--- src/rtl/decompress3_7_ser.sv ---
// Serial unary expander: each 3-bit count becomes a 7-beat word with that many ones.
// Optional DECOMP_CHECK_EN adds a sticky err output that cross-checks emitted ones against the count.
module decompress3_7_ser #(
  parameter int DEPTH      = 2,
  parameter bit ONES_FIRST = 1'b1
) (
  input  logic       clk,
  input  logic       rst,
  input  logic       in_valid,
  output logic       in_ready,
  input  logic [2:0] in_count,
  output logic       out_valid,
  input  logic       out_ready,
  output logic       out_bit,
  output logic       out_last,
  output logic [6:0] therm,
  output logic       busy
`ifdef DECOMP_CHECK_EN
  ,
  output logic       err
`endif
);
  localparam int AW = (DEPTH > 1) ? $clog2(DEPTH) : 1;
  localparam int CW = AW + 1;

  typedef enum logic {IDLE, SHIFT} state_t;

  state_t          state_q, state_d;
  logic [2:0]      idx_q, idx_d;
  logic [2:0]      cur_q, cur_d;
  logic [AW-1:0]   wr_ptr_q, wr_ptr_d, rd_ptr_q, rd_ptr_d;
  logic [CW-1:0]   count_q, count_d;
  logic            in_ready_q, in_ready_d;
  logic [2:0]      mem_q [DEPTH];
  logic            push, pop, beat, fifo_ne;

  // Beat k of a word carrying count c; 4-bit compares keep 7-c from wrapping.
  function automatic logic bit_at(input logic [2:0] k, input logic [2:0] c);
    logic [3:0] k4, c4;
    k4 = {1'b0, k};
    c4 = {1'b0, c};
    if (ONES_FIRST) return k4 < c4;
    else            return k4 >= (4'd7 - c4);
  endfunction

  always_comb begin
    state_d  = state_q;
    idx_d    = idx_q;
    cur_d    = cur_q;
    wr_ptr_d = wr_ptr_q;
    rd_ptr_d = rd_ptr_q;
    pop      = 1'b0;
    fifo_ne  = (count_q != '0);
    push     = in_valid && in_ready_q;
    beat     = (state_q == SHIFT) && out_ready;
    case (state_q)
      IDLE:  pop = fifo_ne;
      SHIFT: if (beat) begin
        if (idx_q != 3'd6) idx_d = idx_q + 3'd1;
        else if (fifo_ne)  pop = 1'b1;
        else begin
          state_d = IDLE;
          idx_d   = '0;
        end
      end
      default: state_d = IDLE;
    endcase
    if (pop) begin
      cur_d    = mem_q[rd_ptr_q];
      idx_d    = '0;
      state_d  = SHIFT;
      rd_ptr_d = rd_ptr_q + AW'(1);
    end
    if (push) wr_ptr_d = wr_ptr_q + AW'(1);
    count_d    = count_q + CW'(push) - CW'(pop);
    in_ready_d = (count_d != CW'(DEPTH));
  end

  always_ff @(posedge clk or posedge rst) begin
    if (rst) begin
      state_q    <= IDLE;
      idx_q      <= '0;
      cur_q      <= '0;
      wr_ptr_q   <= '0;
      rd_ptr_q   <= '0;
      count_q    <= '0;
      in_ready_q <= 1'b1;
    end else begin
      state_q    <= state_d;
      idx_q      <= idx_d;
      cur_q      <= cur_d;
      wr_ptr_q   <= wr_ptr_d;
      rd_ptr_q   <= rd_ptr_d;
      count_q    <= count_d;
      in_ready_q <= in_ready_d;
    end
  end

  // Storage needs no reset: occupancy gates every read.
  always_ff @(posedge clk) begin
    if (push) mem_q[wr_ptr_q] <= in_count;
  end

  assign in_ready  = in_ready_q;
  assign out_valid = (state_q == SHIFT);
  assign out_bit   = out_valid && bit_at(idx_q, cur_q);
  assign out_last  = out_valid && (idx_q == 3'd6);
  assign busy      = out_valid || fifo_ne;

  always_comb begin
    therm = '0;
    for (int k = 0; k < 7; k++) therm[k] = out_valid && bit_at(3'(k), cur_q);
  end

`ifdef DECOMP_CHECK_EN
  logic [2:0] ones_q, ones_d;
  logic       err_q, err_d;

  // Compare on the last beat before any new word's pop clears the counter.
  always_comb begin
    ones_d = ones_q;
    err_d  = err_q;
    if (beat) begin
      if (idx_q == 3'd6) begin
        if (({1'b0, ones_q} + {3'b000, out_bit}) != {1'b0, cur_q}) err_d = 1'b1;
        ones_d = '0;
      end else begin
        ones_d = ones_q + {2'b00, out_bit};
      end
    end
    if (pop) ones_d = '0;
  end

  always_ff @(posedge clk or posedge rst) begin
    if (rst) begin
      ones_q <= '0;
      err_q  <= 1'b0;
    end else begin
      ones_q <= ones_d;
      err_q  <= err_d;
    end
  end

  assign err = err_q;
`endif
endmodule

--- config.mk ---
export PLATFORM = ihp-sg13g2
export DESIGN_NAME = decompress3_7_ser
export DESIGN_NICKNAME = d
export VERILOG_FILES = /design/src/rtl/decompress3_7_ser.sv
export SDC_FILE = /design/constraint.sdc
export NUM_CORES = 1
export LEC_CHECK = 0
export CORE_UTILIZATION = 45
export CTS_CLUSTER_SIZE = 8
export DETAILED_ROUTE_END_ITERATION = 12
export DONT_BUFFER_PORTS = 1
export PLACE_DENSITY = 0.7
export SLEW_MARGIN = 30
export SYNTH_ARGS = -nofsm -noshare
export SYNTH_HDL_FRONTEND = slang
export SYNTH_SLANG_ARGS = --single-unit
--- constraint.sdc ---
create_clock -name clk -period 1.5 [get_ports clk]
set_input_delay 0.15 -clock clk [delete_from_list [all_inputs] [get_ports clk]]
set_output_delay 0.15 -clock clk [all_outputs]
set_load 0.05 [all_outputs]
==> flow_summary.ini, run 1 <==
[clock_network]
cts_buffers = 5
cts.sinks = 18
postCtsResizedCells = 0
path_clk_slew_ps = 60
cts_hold_buf = 0
cts_tree = built
cts_root_buffer = buf_2
cts_setup_buffers = 0
htreeDepth = 2
cts_buffer_depth = 2
clkLatencyLatePin_ps = 190

[pwr]
leakage_uw = 0.124
peakVddDrop_mv = 3.36
pwr-share-clk_pct = 8.8
seqPwrFrac_pct = 55.7
p_int_uw = 1300
switching_share_pct = 33.7
combPwrFrac_pct = 35.5
net-switching-power_uw = 662
powerDensity_nw_per_um2 = 1040
total_power_uw = 1960

[logic_synthesis]
synthTopCellsByArea = dfrbpq_1, mux2_1, o21ai_1
yosysTopAreaCell = dfrbpq_1
yosysTopAreaCellShare_pct = 50.4
seq_area_frac_synth_pct = 50.4
ys_seq_elements = 18
synth_cells = 98
ys_types = 27
syn_area_per_cell_um2 = 17.8
yosys_warnings = 1
synth_ff_type = dfrbpq_1
synth_area_um2 = 1750

[sta]
slew_headroom_pct = 88.2
tightestPinTransition_ps = 297
fmax_mhz = 859
finalCriticalPeriod_ps = 1160
drv_slew = 0
hold_violations = 0
setup_viol = 0
rsz0062_at_grt = no
min_period_over_period_pct = 77.6
finalSetupTns_ps = 0
worst_slack_ps = 336
drv_fanout = 0
fin_skew_ps = 7.70

[floorplanning]
die-area_um2 = 9480
taps = 0
core-area_um2 = 3740
dieHeight_um = 97.3
die_x_um = 97.3
row_count = 16
start_util_pct = 46.7
io_pins = 19

[outcome]
status = complete, no violations

[drt]
finalWirelength_mm = 2.51
avgRoutedWirePerCell_um = 21.3
drt-pass1-iter-count = 4
viasPerCell = 5.91
vias = 697
ant_nets = 0
drtIter0Drc = 22
drc = 0

[placement]
dpl.hpwl_mm = 1.97
dp_slack_ps = 545
io_buffers = 0
gp_congestion = 0.457

[worst_setup_path]
critPathMaxFanout = 6
start_kind = flop
critPathArrivalTime_ps = 1010
cp-end-kind = output pin
crit_type = reg2out
critical_path_required_ps = 1350

[grt]
grt-ovfl-total = 0
grt_pass1_wl_mm = 4.24
grt_antenna_before_repair = 0
grt_max_degree = 8
track_usage_pct = 4.07
grt_pass1_vias = 759

[finish]
drive_gt1_share_pct = 10.2
final_util_pct = 50.3
antennaDiodeCount = 0
final_nets = 125
syn_to_final_growth_pct = 7.68
fillers = 215

[job]
maxCapViolations = 0

[hold_path]
worstHoldPathType = in2reg
power groups by stage:
stage	clock network, µW	registers (µW)	logic, µW
finish	173	1090	697
detailed placement	0	1110	701
CTS	177	1100	703
floorplan	0	1060	603
global route	195	1120	768
global placement	0	1100	691
worst max-delay path, stage by stage, from the launching register on:
cell and delay, ps:
dfrbpq_1 250, inv_1 80, a21o_1 130, a221oi_1 130, nor2_1 60, buf_1 180
cell type report:
cell class,count,area (µm²),area share (%)
flip-flops and latches,18,882,46.8
multi-input cells,66,769,40.8
inverters,12,67.1,3.56
repair buffers,9,65.3,3.47
clock buffers,5,45.4,2.41
tie cells,6,43.5,2.31
clock inverters,2,10.9,0.578
cells in the mapped netlist, types with 2 or more instances:
cell type,instances
a21o_1,3
a21oi_1,5
dfrbpq_1,18
inv_1,11
mux2_1,13
nand2_1,7
nand2b_1,2
nand3_1,2
nor2_1,7
nor2b_2,2
nor3_1,3
o21ai_1,8
xnor2_1,3
final timing paths:
check                                from         end  slack [ps]  cells after the start
worst max-delay path             idx_q[0]     out_bit         340                      5
worst min-delay path            out_ready    idx_q[0]          80                      2
worst max register to register   idx_q[1]    cur_q[2]         530                      4
worst min register to register   wr_ptr_q    wr_ptr_q         300                      1
max in group asynchronous             rst  count_q[0]        1020                      2
min in group asynchronous             rst    wr_ptr_q         230                      1
cells by family after synthesis:
group	count (synthesis)	share of synthesized area [%]
other	1	0.415
buffers and inverters	13	5.19
muxes	14	14.6
xor gates and xnor gates	4	3.32
DFF	18	50.4
AOI/OAI and AO/OA	18	10.6
and+or+nand+nor	30	15.5
per-stage QoR:
stage                     instances  hold WS (ps)  instance area [µm²]
final                           118          81.7                 1880
after global routing            118          70.2                 1880
after CTS                       118          80.4                 1880
after detailed placement        111           268                 1830
after global placement          111           280                 1830
after floorplan                 103           255                 1790
sequential cells by signal, indices dropped and copies added (netlist names):
register / flops
cur_q: 3
in_ready: 1
wr_ptr_q: 1
mem_q: 6
idx_q: 3
rd_ptr_q: 1
out_valid: 1
count_q: 2
cells in the final DEF, fill, tap and decap left out, drive strengths merged, types with 2 or more instances in the layout:
cell type / instances
nor3: 3
and2: 2
nand2b: 2
nor2b: 2
xnor2: 3
o21ai: 8
inv: 14
a21oi: 6
tiehi: 6
mux2: 14
nand2: 7
nand3: 2
buf: 14
a21o: 3
dfrbpq: 18
nor2: 8
layer usage:
metal	share of wire [%]	wire [µm]	track usage (%)	vias to the layer above
Metal3	45	1120	6.25	10
Metal2	54	1360	10.4	311
Metal4	1.2	29	0.212	0
Metal1	-	-	-	376
Metal5	0	0	0	-
Note: power is estimated with default switching activity, not from simulation.
==> run 2: changes to the inputs <==
--- a/config.mk
+++ b/config.mk
@@ -9,7 +9,7 @@
 export CTS_CLUSTER_SIZE = 8
 export DETAILED_ROUTE_END_ITERATION = 12
 export DONT_BUFFER_PORTS = 1
-export PLACE_DENSITY = 0.7
+export PLACE_DENSITY = 0.72
 export SLEW_MARGIN = 30
 export SYNTH_ARGS = -nofsm -noshare
 export SYNTH_HDL_FRONTEND = slang
==> constraint.sdc (replaced) <==
create_clock -name clk -period 1 [get_ports clk]
set_input_delay 0.1 -clock clk [delete_from_list [all_inputs] [get_ports clk]]
set_output_delay 0.1 -clock clk [all_outputs]
set_load 0.05 [all_outputs]
==> flow_summary.ini, run 2 (synthesized netlist as in run 1, its figures left out) <==
[grt]
track_usage_pct = 4.42
use_metal3_pct = 6.79
busiest_layer = Metal2
grt.metal4_usage_pct = 0
grt-ovfl-total = 0
grt_pass1_wl_mm = 4.46
gr-usage-metal2_pct = 11.5
grt_antenna_before_repair = 0
grt_max_degree = 9
grt_pass1_vias = 754

[worst_setup_path]
critPathArrivalTime_ps = 860
startpoint = idx_q[0]
start_kind = flop
r2r_end = cur_q[2]
critPathMaxFanout = 3
crit_type = reg2out
critical_path_required_ps = 900
r2r_cells = 4
cp-end-kind = output pin
critPathCapture = out_bit
r2r-start = idx_q[2]
r2r_setup_slack_ps = 70

[finish]
layout_common_cells = dfrbpq_1, mux2_1, inv_1, buf_2, o21ai_1
antennaDiodeCount = 0
final_nets = 131
instances_no_fill = 124
layout.cells.most_common = dfrbpq_1
top_register = mem_q
syn_to_final_growth_pct = 18.7
reg_top3 = mem_q: 6 flops, cur_q: 3 flops, idx_q: 3 flops
largest_reg_flops = 6
drive_gt1_share_pct = 28.2

[clock_network]
cts_tree = built
cts_buffers = 5
path_clk_slew_ps = 60
htreeDepth = 2
cts.sinks = 18
clkLatencyLatePin_ps = 190
cts_buffer_depth = 2
cts_root_buffer = buf_2

[sta]
tightestPinTransition_ps = 241
finalCriticalPeriod_ps = 963
finalSetupTns_ps = 0
min_period_over_period_pct = 96.3
setup_viol = 0
fmax_mhz = 1040
slew_headroom_pct = 90.4
fin_skew_ps = 3.88
rsz0062_at_grt = yes
drv_slew = 0
hold_violations = 0
drv_fanout = 0

[drt]
wl_metal3_mm = 1.22
drtIter0Drc = 50
viasPerCell = 5.96
drt-pass1-iter-count = 4
vias = 739
finalWirelength_mm = 2.81
wl_metal2_mm = 1.56
ant_nets = 0
drc = 0
wl_metal4_um = 28
avgRoutedWirePerCell_um = 22.7

[floorplanning]
io_pins = 19
die-area_um2 = 9480
core-area_um2 = 3740
die_x_um = 97.3
start_util_pct = 46.7
row_count = 16
dieHeight_um = 97.3
taps = 0

[placement]
dpl.hpwl_mm = 2.11
place_inst = 115
gp_congestion = 0.470
io_buffers = 0

[pwr]
powerDensity_nw_per_um2 = 1550
leakage_uw = 0.117
peakVddDrop_mv = 9.52

[hold_path]
worstHoldPathType = in2reg

[outcome]
status = complete, no violations

[job]
maxCapViolations = 0
-- run 2: cell count changes in the layout (fill, tap and decap cells not counted), moves of 2 or more --
cell      before  now
buf_1          9    2
buf_2          5   10
buf_8          0    5
dfrbpq_1      18   14
dfrbpq_2       0    4
buf_4          0    2
nor3_1         3    1
nor3_2         0    2
-- run 2: power by group --
| part | total (µW) | internal, µW | switching [µW] |
|---|---|---|---|
| clock network | 271 | 105 | 166 |
| registers | 1630 | 1430 | 200 |
| logic | 1320 | 618 | 702 |
| total | 3220 | 2160 | 1070 |
-- run 2: worst min path at each step --
stage,startpoint,endpoint,depth (start not counted)
after floorplan,out_ready,idx_q[0],2
after global placement,out_ready,idx_q[0],2
after detailed placement,out_ready,idx_q[0],2
after CTS,out_ready,idx_q[0],2
after global routing,in_count[1],mem_q[0][1],1
final,in_count[2],mem_q[0][2],1
-- run 2: timing repair --
item	CTS	global route
cloned	0	0
endpoints found under the setup margin	5	12
hold buffers	0	1
endpoints found under the hold margin	0	1
pin swaps	0	3
setup buffers	1	1
resized for setup	4	8
-- run 2: cell type report --
| type | count | area [µm²] |
|---|---|---|
| clock buffer | 5 | 45.4 |
| clock inverter | 2 | 10.9 |
| fill | 202 | 1670 |
| inverter | 12 | 68.9 |
| multi-input combinational | 66 | 795 |
| sequential | 18 | 889 |
| tie | 6 | 43.5 |
| timing repair buffer | 15 | 223 |
-- run 2: worst max-delay path: stages (launching register included) --
cell	delay, ps
dfrbpq_2	200
inv_1	50
a21o_1	120
a221oi_1	130
nor2_1	80
buf_8	100
-- run 2: through the flow --
stage / hold slack [ps] / setup WS (ps) / utilization (%) / cell area, µm² / power, µW
after floorplan: 205 / 5.57 / - / 1800 / 2510
after global placement: 216 / 150 / 52.4 / 1960 / 2900
after detailed placement: 222 / 119 / 52.4 / 1960 / 2930
after CTS: 10.4 / 7.37 / 54.3 / 2030 / 3210
after global routing: 11.3 / -28.2 / 55.4 / 2080 / 3400
final: 28.2 / 37.0 / 55.4 / 2080 / 3220
-- run 2: routing by layer --
metal | vias to the layer above | share of wire (%)
Metal5 | - | 0
Metal4 | 0 | 1.0
Metal1 | 393 | -
Metal2 | 342 | 56
Metal3 | 4 | 43
==> run 3: changes to the inputs <==
--- a/config.mk
+++ b/config.mk
@@ -6,10 +6,11 @@
 export NUM_CORES = 1
 export LEC_CHECK = 0
 export CORE_UTILIZATION = 45
+export CTS_BUF_LIST = sg13g2_buf_8
 export CTS_CLUSTER_SIZE = 8
 export DETAILED_ROUTE_END_ITERATION = 12
 export DONT_BUFFER_PORTS = 1
-export PLACE_DENSITY = 0.72
+export PLACE_DENSITY = 0.6
 export SLEW_MARGIN = 30
 export SYNTH_ARGS = -nofsm -noshare
 export SYNTH_HDL_FRONTEND = slang
==> flow_summary.ini, run 3 (synthesized netlist as in run 1, its figures left out) <==
[clock_network]
cts_buffer_depth = 2
path_clk_slew_ps = 30
htreeDepth = 2
clkLatencyLatePin_ps = 140
cts.sinks = 18
cts_buffers = 5
cts_hold_buf = 0
cts_root_buffer = buf_8
cts_tree = built

[sta]
tightestPinTransition_ps = 218
fin_skew_ps = 2.69
rsz0062_at_grt = yes
finalSetupTns_ps = 0
slew_headroom_pct = 91.3
drv_slew = 0
min_period_over_period_pct = 96.1
fmax_mhz = 1040
drv_fanout = 0
worst_slack_ps = 38.6
finalCriticalPeriod_ps = 961
setup_viol = 0
hold_violations = 0

[pwr]
net-switching-power_uw = 1110
leakage_uw = 0.114
total_power_uw = 3530
powerDensity_nw_per_um2 = 1670
combPwrFrac_pct = 37.4
switching_share_pct = 31.5
peakVddDrop_mv = 7.02
p_int_uw = 2420
seqPwrFrac_pct = 46.4
pwr-share-clk_pct = 16.1

[worst_setup_path]
crit_type = reg2out
critical_path_required_ps = 900
path_cells = inv_2, a21o_1, a221oi_1, nor2_2, buf_8
cp-end-kind = output pin
critPathArrivalTime_ps = 860
cpPeakStageDelay_ps = 200
critPathMaxFanout = 4
critPathSlowestCell = dfrbpq_2
r2r_setup_slack_ps = 80
start_kind = flop

[finish]
antennaDiodeCount = 0
top_register = mem_q
layout_common_cells = dfrbpq_1, mux2_1, inv_1, buf_8, o21ai_1
syn_to_final_growth_pct = 20.7
instances_no_fill = 121
fillers = 214
reg_top3 = mem_q: 6 flops, cur_q: 3 flops, idx_q: 3 flops
largest_reg_flops = 6
final_nets = 128
drive_gt1_share_pct = 26.4
layout.cells.most_common = dfrbpq_1

[drt]
drtIter0Drc = 29
finalWirelength_mm = 2.83
drc = 0
vias = 728
avgRoutedWirePerCell_um = 23.4
ant_nets = 0
drt-pass1-iter-count = 4
viasPerCell = 6.02

[hold_path]
worstHoldPathType = in2reg

[placement]
io_buffers = 0
place_inst = 113
gp_congestion = 0.476
dp_slack_ps = 113
dpl.hpwl_mm = 2.10

[grt]
grt_pass1_vias = 771
grt_antenna_before_repair = 0
track_usage_pct = 4.71
grt_max_degree = 8
grt-ovfl-total = 0
grt_pass1_wl_mm = 4.71

[floorplanning]
io_pins = 19
row_count = 16
die-area_um2 = 9480
taps = 0
core-area_um2 = 3740
dieHeight_um = 97.3
die_x_um = 97.3
start_util_pct = 46.7

[job]
maxCapViolations = 0

[outcome]
status = complete, no violations
==> run 3: cell count changes in the layout (fill, tap and decap cells not counted) <==
cell / previous run / this run
buf_8: 5 / 10
dfrbpq_2: 4 / 1
dlygate4sd3_1: 1 / 0
inv_1: 12 / 11
buf_2: 10 / 4
inv_2: 2 / 3
buf_1: 2 / 1
dfrbpq_1: 14 / 17
==> run 3: final cells by class <==
class,count,area [µm²],area share [%]
clock inverter,2,10.9,0.515
sequential,18,884,41.8
clock buffer,5,118,5.58
inverter,12,70.8,3.35
multi-input combinational,66,795,37.6
timing repair buffer,12,191,9.02
tie,6,43.5,2.06
==> run 3: power groups by stage <==
| stage | registers, µW | logic [µW] | clock network [µW] |
|---|---|---|---|
| global placement | 1640 | 1260 | 0 |
| finish | 1640 | 1320 | 570 |
| floorplan | 1600 | 918 | 0 |
| detailed placement | 1650 | 1280 | 0 |
| global route | 1680 | 1430 | 610 |
| CTS | 1640 | 1290 | 582 |
==> run 3: final timing paths <==
path                       startpoint        to  depth (start not counted)
min                         out_ready  idx_q[0]                          2
max in group asynchronous         rst  cur_q[1]                          2
max reg2reg                  idx_q[0]  cur_q[1]                          5
min reg2reg                  wr_ptr_q  wr_ptr_q                          1
max                          idx_q[0]   out_bit                          5
min in group asynchronous         rst  idx_q[0]                          1
==> run 3: timing repair <==
action                     CTS  global route
setup endpoints to repair    1             2
resized for setup            1             6
pin swaps                    0             4
setup buffers                0             1
==> run 3: per-stage QoR <==
step | area [µm²] | util, % | hold WS [ps]
final | 2110 | 56.4 | 69.6
after global routing | 2110 | 56.4 | 70.1
after CTS | 2080 | 55.6 | 63.8
after detailed placement | 1950 | 52.1 | 215
after global placement | 1950 | 52.1 | 209
after floorplan | 1800 | - | 205
==> run 3: critical path: cells and delay by family, from the launching register on <==
| family | cells | cell delay [ps] |
|---|---|---|
| buffers and inverters | 2 | 140 |
| AO/OA/AOI/OAI | 2 | 310 |
| AND/OR/NAND/NOR | 1 | 70 |
| flip-flops | 1 | 200 |
==> run 3: routing by layer <==
metal | track usage (%) | wire length (µm)
Metal4 | 0 | 26
Metal3 | 7.46 | 1260
Metal2 | 12.0 | 1540
Metal5 | 0 | 0
